**src/rtl/cordic_gain_comp.sv**
```systemverilog
// cordic_gain_comp
//   Output stage for the 8-iteration CORDIC core. It multiplies res1/res2 by
//   K (~0.60725) to remove the CORDIC gain. The core has no valid signal, so a
//   {valid, mode} tag travels down a delay line that matches the core latency.
//   Results are then queued in a small FIFO with a valid/ready handshake,
//   because the core itself cannot be stalled.
//   All data words are 16-bit sign-magnitude: bit15 = sign, bits14:0 = Q7.8
//   magnitude.
//
// Ports
//   clk        rising-edge clock, shared with the core
//   reset      asynchronous active-low reset, shared with the core
//   in_valid   a sample is presented to the core in this cycle
//   mode       mode of that sample: 1 = rotation, 0 = vectoring
//   res1/res2  core results (res2 is the z angle in vectoring mode)
//   out_valid  the FIFO head holds a result
//   out_ready  the consumer takes the head at this edge
//   out_x      compensated res1
//   out_y      compensated res2 (rotation) or raw res2 (vectoring)
//   out_count  FIFO occupancy, 0..DEPTH
//   ovf        sticky: a result was dropped because the FIFO was full
module cordic_gain_comp #(
   parameter int          LATENCY = 8,
   parameter logic [15:0] K_GAIN  = 16'h9B75,
   parameter int          DEPTH   = 4
) (
   input  logic                     clk,
   input  logic                     reset,
   input  logic                     in_valid,
   input  logic                     mode,
   input  logic [15:0]              res1,
   input  logic [15:0]              res2,
   output logic                     out_valid,
   input  logic                     out_ready,
   output logic [15:0]              out_x,
   output logic [15:0]              out_y,
   output logic [$clog2(DEPTH):0]   out_count,
   output logic                     ovf
);

   localparam int AW = $clog2(DEPTH);
   localparam int CW = AW + 1;

   // Tag delay line. The tail lines up with the core result for the sample.
   logic [LATENCY-1:0] tag_v_sr, tag_m_sr;
   logic               tag_v, tag_m;

   always_ff @(posedge clk or negedge reset) begin
      if (!reset) begin
         tag_v_sr <= '0;
         tag_m_sr <= '0;
      end else begin
         tag_v_sr[0] <= in_valid;
         tag_m_sr[0] <= mode;
         for (int i = 1; i < LATENCY; i++) begin
            tag_v_sr[i] <= tag_v_sr[i-1];
            tag_m_sr[i] <= tag_m_sr[i-1];
         end
      end
   end

   assign tag_v = tag_v_sr[LATENCY-1];
   assign tag_m = tag_m_sr[LATENCY-1];

   // Stage A: multiply each magnitude by K. The products are 31-bit unsigned.
   logic [30:0] p1_c, p2_c;
   assign p1_c = {16'd0, res1[14:0]} * {15'd0, K_GAIN};
   assign p2_c = {16'd0, res2[14:0]} * {15'd0, K_GAIN};

   logic        a_v, a_s1, a_m;
   logic [30:0] a_p1, a_p2;
   logic [15:0] a_r2;

   always_ff @(posedge clk or negedge reset) begin
      if (!reset) begin
         a_v  <= 1'b0;
         a_s1 <= 1'b0;
         a_m  <= 1'b0;
         a_p1 <= '0;
         a_p2 <= '0;
         a_r2 <= '0;
      end else begin
         a_v <= tag_v;
         if (tag_v) begin
            a_s1 <= res1[15];
            a_m  <= tag_m;
            a_p1 <= p1_c;
            a_p2 <= p2_c;
            a_r2 <= res2;
         end
      end
   end

   // Stage B: round half up to Q7.8. Because K < 1, the result always fits in
   // 15 bits, so no saturation is needed. A zero magnitude is given a plus
   // sign (-0 becomes +0). The vectoring angle is passed through bit-exact.
   logic [14:0] mag1, mag2;
   assign mag1 = 15'((a_p1 + 31'd32768) >> 16);
   assign mag2 = 15'((a_p2 + 31'd32768) >> 16);

   logic        b_v;
   logic [15:0] b_x, b_y;

   always_ff @(posedge clk or negedge reset) begin
      if (!reset) begin
         b_v <= 1'b0;
         b_x <= '0;
         b_y <= '0;
      end else begin
         b_v <= a_v;
         if (a_v) begin
            b_x <= {a_s1 & (mag1 != '0), mag1};
            b_y <= a_m ? {a_r2[15] & (mag2 != '0), mag2} : a_r2;
         end
      end
   end

   // Output FIFO. A count register tells full apart from empty.
   // When the FIFO is empty, the outputs show the last word that was popped.
   logic [15:0]   mem_x [DEPTH];
   logic [15:0]   mem_y [DEPTH];
   logic [AW-1:0] wptr, rptr;
   logic [CW-1:0] count;
   logic [15:0]   hold_x, hold_y;
   logic          full, pop, wr;

   assign full = (count == CW'(DEPTH));
   assign pop  = out_valid & out_ready;
   // When the FIFO is full, a write can go in only if the head leaves at the
   // same edge. It then reuses the slot being freed.
   assign wr   = b_v & (~full | pop);

   always_ff @(posedge clk) begin
      if (wr) begin
         mem_x[wptr] <= b_x;
         mem_y[wptr] <= b_y;
      end
   end

   always_ff @(posedge clk or negedge reset) begin
      if (!reset) begin
         wptr   <= '0;
         rptr   <= '0;
         count  <= '0;
         ovf    <= 1'b0;
         hold_x <= '0;
         hold_y <= '0;
      end else begin
         if (wr) wptr <= wptr + AW'(1);
         if (pop) begin
            rptr   <= rptr + AW'(1);
            hold_x <= mem_x[rptr];
            hold_y <= mem_y[rptr];
         end
         if (wr && !pop)      count <= count + CW'(1);
         else if (!wr && pop) count <= count - CW'(1);
         if (b_v && full && !pop) ovf <= 1'b1;
      end
   end

   assign out_valid = (count != '0);
   assign out_x     = out_valid ? mem_x[rptr] : hold_x;
   assign out_y     = out_valid ? mem_y[rptr] : hold_y;
   assign out_count = count;

endmodule
```
**config.mk**
```make
export PLATFORM = asap7
export DESIGN_NAME = cordic_gain_comp
export DESIGN_NICKNAME = d
export VERILOG_FILES = /design/src/rtl/cordic_gain_comp.sv
export SDC_FILE = /design/constraint.sdc
export NUM_CORES = 1
export LEC_CHECK = 0
export BUFFER_PORTS_ARGS = -buffer_cell BUFx2_ASAP7_75t_R
export CORE_UTILIZATION = 45
export CORNER = WC
export CTS_CLUSTER_SIZE = 28
export DETAILED_ROUTE_END_ITERATION = 10
export GPL_ROUTABILITY_DRIVEN = 0
export PLACE_DENSITY = 0.73
export REMOVE_ABC_BUFFERS = 1
export SLEW_MARGIN = 20
export SYNTH_ARGS = -nofsm -noshare
export SYNTH_HDL_FRONTEND = slang
export SYNTH_SLANG_ARGS = --single-unit
```
**constraint.sdc**
```tcl
# times in ps, capacitances in fF
create_clock -name clk -period 2960 [get_ports clk]
set_clock_uncertainty 5 [all_clocks]
set_input_delay 888 -clock clk [delete_from_list [all_inputs] [get_ports clk]]
set_output_delay 888 -clock clk [all_outputs]
set_load 5 [all_outputs]
```
==> run_results.csv, run 1 <==
group,metric,value,unit
power,powerDensity,2580,nW/um^2
floorplanning,die_area,843,um^2
floorplanning,start_util,45.6,%
floorplanning,num_rows,99,
global_routing,grt_pass1_vias,20200,
logic_synthesis,ys_warn_count,1,
status,status,"finished, final reports clean",
logic_synthesis,ys_ff_latch,268,
logic_synthesis,synthCells,2615,
drt,first_iter_violations,563,
clocking,cts_setup_buffers,0,
logic_synthesis,ys_async_sr_fraction,52.2,%
worst_setup_path,required,3038,ps
sta,tns,0,ps
worst_setup_path,worstSetupPathType,"primary input to register",
logic_synthesis,yosysSeqAreaShare,27.5,%
layout,drive_above_1_share,31.7,%
layout,syn_to_final_growth,4.94,%
logic_synthesis,synth_most_common_cell,"INVx1",
layout,antennaDiodeCount,0,
clocking,clock_latency,121,ps
clocking,root_buffer,"BUFx8",
clocking,cts.sinks,268,
power,peakVddDrop,0.00142,V
floorplanning,coreArea,722,um^2
logic_synthesis,synthesis.area,329,um^2
global_routing,grt_pass1_wl,9780,um
sta,maxSlewHeadroom,27.0,%
layout,final_cell_area,345,um^2
clocking,cts_tree,"done",
logic_synthesis,yosysTopAreaCell,"DFFASRHQNx1",
power,power_frac_seq,19.5,%
place,postPlaceCellArea,338,um^2
drt,wl_per_cell,2.02,um
sta,timing.final.hold_violations,0,
place,hpwl,4590,um
global_routing,grtUsageTotal,8.49,%
sta,fin_crit_sh,69.6,%
drt,firstDrtPassIters,4,
drt,final_antenna_net_count,0,
worst_setup_path,crit_arrival,2138,ps
global_routing,grt_overflow,0,
sta,grt_setup_unrepaired,"no",
worst_setup_path,ff2ff_path_depth,9,
worst_setup_path,start_kind,"primary input",
logic_synthesis,synth_flop_cell,"DFFASRHQNx1",
power,switchingPower,0.378,mW
clocking,clockBufferDepth,3,
floorplanning,die_h,29.0,um
power,swShare,42.4,%
logic_synthesis,avgSynthCellArea,0.126,um^2
clocking,cts.htree.levels,1,
logic_synthesis,yosysUniqueCellTypes,41,
logic_synthesis,synth_top_area_share,16.1,%
sta,setup_viol,0,
global_routing,grt_max_degree,97,
power,p_total,0.890,mW
clocking,cts_hold_buffers,0,
worst_setup_path,cp-end-kind,"register",
clocking,ctsResizeCount,0,
sta,max_freq,486,MHz
power,leakage,3260,nW
drt,wl,5990,um
sta,slew_viol_final,0,
sta,period_needed,2059,ps
hold_path,hold_class,"register to register",
worst_setup_path,path_max_fanout,23,
power,pwr-share-comb,73.8,%
power,internal-power,0.509,mW
drt,drcViolationCount,0,
run,timing.max_cap.violations,0,
power,pwr-share-clk,6.8,%
floorplanning,ios,74,
place,io_buffers,73,
sta,worst_pin_slew,233,ps
floorplanning,die_x,29.0,um
drt,vias,21700,
logic_synthesis,synth.area.top_cells,"DFFASRHQNx1 16%, DFFHQNx1 11%, XNOR2x2 8.7%, FAx1 8.4%, NAND2x1 7.1%",
layout,fill_cells,3478,
drt,viasPerCell,7.30,
logic_synthesis,yosys-top-cells-count,"342 x INVx1, 266 x NAND2x1, 209 x AO21x1",
clocking,clkTransAtPathRegs,23,ps
layout,fin_nets,2884,
hold_path,whs_path_depth,1,
clocking,numCtsBuffers,15,
[final timing paths]
| check | startpoint | endpoint | slack [ps] |
|---|---|---|---|
| hold / removal | tag_m_sr[1]$_DFF_PN0_ | tag_m_sr[2]$_DFF_PN0_ | 59 |
| setup reg to reg | out_count[1]$_DFFE_PN0P_ | mem_x[3][1]$_DFFE_PP_ | 2221 |
| setup / recovery | res1[4] | a_p1[27]$_DFFE_PN0P_ | 901 |
| max in group asynchronous | reset | tag_v_sr[1]$_DFF_PN0_ | 1956 |
| min in group asynchronous | reset | hold_y[12]$_DFFE_PN0P_ | 787 |
| hold reg to reg | tag_m_sr[1]$_DFF_PN0_ | tag_m_sr[2]$_DFF_PN0_ | 59 |
[worst max-delay path, cell delays in order]
cell	delay, ps
BUFx2	72
INVx1	85
AND2x2	56
XNOR2x2	51
XNOR2x2	60
FAx1	64
INVx1	29
FAx1	62
INVx1	31
FAx1	184
FAx1	132
MAJx2	75
OR3x1	48
AO211x2	41
OA211x2	57
OR4x1	71
AO221x1	53
XNOR2x2	44
OA21x2	30
[power groups by stage]
stage / registers [mW] / logic [mW] / clock network, mW
2_1_floorplan: 0.180 / 0.581 / 0
3_3_place_gp: 0.175 / 0.644 / 0
3_5_place_dp: 0.176 / 0.653 / 0
4_1_cts: 0.173 / 0.654 / 0.0610
5_1_grt: 0.176 / 0.689 / 0.0633
6_report: 0.173 / 0.657 / 0.0601
[layout by cell type, fill, tap and decap left out, drive strengths merged, types with 6 or more instances in the layout]
cell type	count
OR2	31
DFFHQN	128
OA211	77
AOI21	92
BUF	129
AOI211	6
AND5	6
AO21	209
XNOR2	179
OR3	39
AO221	18
DFFASRHQN	140
XOR2	76
AO22	6
INV	346
OR4	8
AND4	20
AND3	124
FA	136
NOR2	101
MAJ	35
NAND2	266
AND2	128
TIEHI	140
OA21	185
AO32	11
OAI21	53
[through the flow]
step	std cells	setup slack [ps]	hold slack [ps]	util, %
5_1_grt	2968	861	60.6	47.8
6_report	2968	901	58.7	47.8
3_5_place_dp	2933	785	63.6	46.8
4_1_cts	2959	911	59.1	47.6
2_1_floorplan	2587	872	62.2	-
3_3_place_gp	2928	709	63.5	46.7
[registers in the layout, summed over array words and instances (netlist names)]
signal,cells
mem_y,64
a_v,1
tag_m_sr,8
ovf,1
tag_v_sr,8
wptr,2
a_p1,16
mem_x,64
hold_y,16
hold_x,16
a_s1,1
a_r2,14
b_v,1
a_m,1
a_p2,18
rptr,2
b_y,16
b_x,16
out_count,3
[layer usage]
| layer | track usage, % | wire (um) | up-vias |
|---|---|---|---|
| M1 | - | - | 8265 |
| M2 | 20.7 | 2290 | 12300 |
| M3 | 18.2 | 3120 | 1045 |
| M4 | 1.00 | 477 | 97 |
| M5 | 1.16 | 99 | 2 |
| M6 | 0 | 0 | 2 |
| M7 | 0.0467 | 3 | - |
[layout make-up]
cell class	count	area, um^2	area share [%]
Multi-Input combinational cell	1837	211	61.2
Sequential cell	268	90.4	26.2
Inverter	342	15.0	4.35
Timing Repair Buffer	107	9.03	2.62
Tap cell	248	7.23	2.10
Tie cell	140	6.12	1.77
Clock buffer	22	5.66	1.64
Clock inverter	4	0.379	0.110
[cells by family (layout without fill, tap and decap cells)]
kind of cell / count (synthesis) / in the layout / share of synthesized area [%]
simple gates: 734 / 734 / 19.9
compound gates: 677 / 677 / 22.1
fa+ha+maj: 171 / 171 / 9.84
flops: 268 / 268 / 27.5
xor+xnor: 255 / 255 / 12.4
buf+inv: 509 / 475 / 8.25
other cells: 1 / 140 / 0.0133
(Power assumes the default switching activity.)
==> run 2: changes to the inputs <==
==> constraint.sdc (replaced) <==
# times in ps, capacitances in fF
create_clock -name clk -period 2050 [get_ports clk]
set_clock_uncertainty 5 [all_clocks]
set_input_delay 615 -clock clk [delete_from_list [all_inputs] [get_ports clk]]
set_output_delay 615 -clock clk [all_outputs]
set_load 5 [all_outputs]
==> run 2 against run 1 <==
Net effect: first-iteration DRC count down 5.7%; worst setup slack worse by 610 ps; final cell count about the same; flip-flop and latch count unchanged; critical path type unchanged.
==> run_results.csv, run 2 (synthesized netlist as in run 1, its figures left out) <==
group,metric,value,unit
layout,mostFrequentLayoutCells,"339 x INVx1, 266 x NAND2x1, 209 x AO21x1",
sta,fin_crit_sh,85.9,%
floorplanning,die_area,843,um^2
floorplanning,start_util,45.6,%
sta,max_freq,568,MHz
global_routing,grt_pass1_vias,20300,
drt,firstDrtPassIters,4,
drt,vias,21800,
clocking,cts_tree,"done",
worst_setup_path,crit_path_frequent_cell,"FAx1",
power,peakVddDrop,0.00243,V
power,swShare,42.6,%
floorplanning,num_rows,99,
place,hpwl,4690,um
clocking,clockBufferDepth,3,
worst_setup_path,cp-end-kind,"register",
drt,wl,6130,um
sta,tns,0,ps
run,timing.max_cap.violations,0,
global_routing,grt_overflow,0,
drt,viasPerCell,7.33,
place,dp_cells,2930,
global_routing,grtUsageTotal,8.76,%
drt,wl_per_cell,2.07,um
power,switchingPower,0.549,mW
drt,route.m4.wl,474,um
drt,first_iter_violations,531,
layout,antennaDiodeCount,0,
worst_setup_path,path_max_fanout,23,
layout,layout_commonest_cell,"INVx1",
hold_path,hold_class,"register to register",
sta,period_needed,1761,ps
floorplanning,coreArea,722,um^2
worst_setup_path,cpPeakStageDelay,174,ps
power,leakage,3270,nW
power,powerDensity,3730,nW/um^2
clocking,clock_latency,120,ps
worst_setup_path,slowest_stage,"FAx1",
place,io_buffers,73,
drt,drcViolationCount,0,
floorplanning,die_x,29.0,um
worst_setup_path,path_cells,"BUFx2 -> INVx1 -> AND2x2 -> XNOR2x2 -> XNOR2x2 -> FAx1 -> INVx1 -> FAx1 -> INVx1 -> FAx1 -> FAx1 -> MAJx2 -> OR3x1 -> AO211x2 -> OA211x2 -> OR4x1 -> AO221x1 -> XNOR2x2 -> OA21x2",
clocking,numCtsBuffers,16,
power,pwr-share-clk,7.0,%
worst_setup_path,cp_top_family,"adder cells",
drt,wl_m2,2360,um
place,dp_slack,164,ps
global_routing,grt_max_degree,84,
worst_setup_path,required,2129,ps
power,pwr-share-comb,73.6,%
drt,m3WireLength,3210,um
worst_setup_path,path_buf_inv,4,
power,internal-power,0.737,mW
clocking,root_buffer,"BUFx8",
layout,drive_above_1_share,31.7,%
sta,setup_viol,0,
sta,setup_ws,289,ps
clocking,ctsResizeCount,0,
global_routing,grt_pass1_wl,10000,um
worst_setup_path,start_kind,"primary input",
layout,syn_to_final_growth,5.08,%
sta,maxSlewHeadroom,27.7,%
power,p_total,1.29,mW
clocking,clkTransAtPathRegs,23,ps
layout,final_cell_count_no_fill,2969,
layout,fin_nets,2884,
sta,timing.final.hold_violations,0,
power,power_frac_seq,19.4,%
drt,final_antenna_net_count,0,
status,status,"finished, final reports clean",
floorplanning,ios,74,
clocking,cts.sinks,268,
clocking,cts_hold_buffers,0,
layout,final_util,47.9,%
worst_setup_path,crit_arrival,1839,ps
sta,slew_viol_final,0,
clocking,cts.htree.levels,1,
worst_setup_path,worstSetupPathType,"primary input to register",
sta,worst_pin_slew,231,ps
sta,grt_setup_unrepaired,"no",
floorplanning,die_h,29.0,um
clocking,cts_setup_buffers,0,
layout,reg_top3,"mem_x x64, mem_y x64, a_p2 x18",
==> run 2: cell types whose count changed in the layout (fill, tap and decap cells not counted), sizes merged <==
| cell | previous run | this run |
|---|---|---|
| BUF | 129 | 131 |
| CKINVDC | 0 | 1 |
| INV | 346 | 344 |
==> run 2: power by group through the flow <==
stage	clock network (mW)	registers [mW]	logic, mW
2_1_floorplan	0	0.260	0.838
6_report	0.0906	0.250	0.948
3_3_place_gp	0	0.252	0.930
3_5_place_dp	0	0.254	0.943
5_1_grt	0.0951	0.254	0.996
4_1_cts	0.0919	0.250	0.944
==> run 2: final timing paths <==
path / end / startpoint / depth (start not counted) / slack (ps)
min in group asynchronous: ovf$_DFFE_PN0P_ / reset / 1 / 487
max in group asynchronous: b_y[6]$_DFFE_PN0P_ / reset / 3 / 1271
worst min register to register: tag_m_sr[2]$_DFF_PN0_ / tag_m_sr[1]$_DFF_PN0_ / 1 / 59
worst max-delay path: a_p1[27]$_DFFE_PN0P_ / res1[4] / 19 / 289
worst max register to register: b_y[14]$_DFFE_PN0P_ / a_p2[16]$_DFFE_PN0P_ / 10 / 1341
worst min-delay path: tag_m_sr[2]$_DFF_PN0_ / tag_m_sr[1]$_DFF_PN0_ / 1 / 59
==> run 2: per-layer routing <==
metal | global-route usage (%) | vias up | part of all wire, %
M2 | 21.5 | 12400 | 39
M3 | 18.9 | 1048 | 52
M7 | 0 | - | 0
M4 | 0.960 | 62 | 7.7
M1 | - | 8273 | -
M5 | 1.07 | 0 | 1.4
M6 | 0 | 0 | 0
==> run 2: area by class of cell <==
class / count / area, um^2
fill: 3512 / 376
tap: 248 / 7.23
multi-input combinational: 1837 / 211
inverter: 342 / 15.0
timing repair buffer: 106 / 8.91
sequential: 268 / 90.4
clock buffer: 25 / 6.05
tie: 140 / 6.12
clock inverter: 3 / 0.539
==> run 2: stage by stage <==
step	hold slack [ps]	cell area, um^2
6_report	59.0	346
5_1_grt	63.9	346
4_1_cts	61.2	344
3_5_place_dp	63.8	337
3_3_place_gp	63.3	337
2_1_floorplan	62.2	323
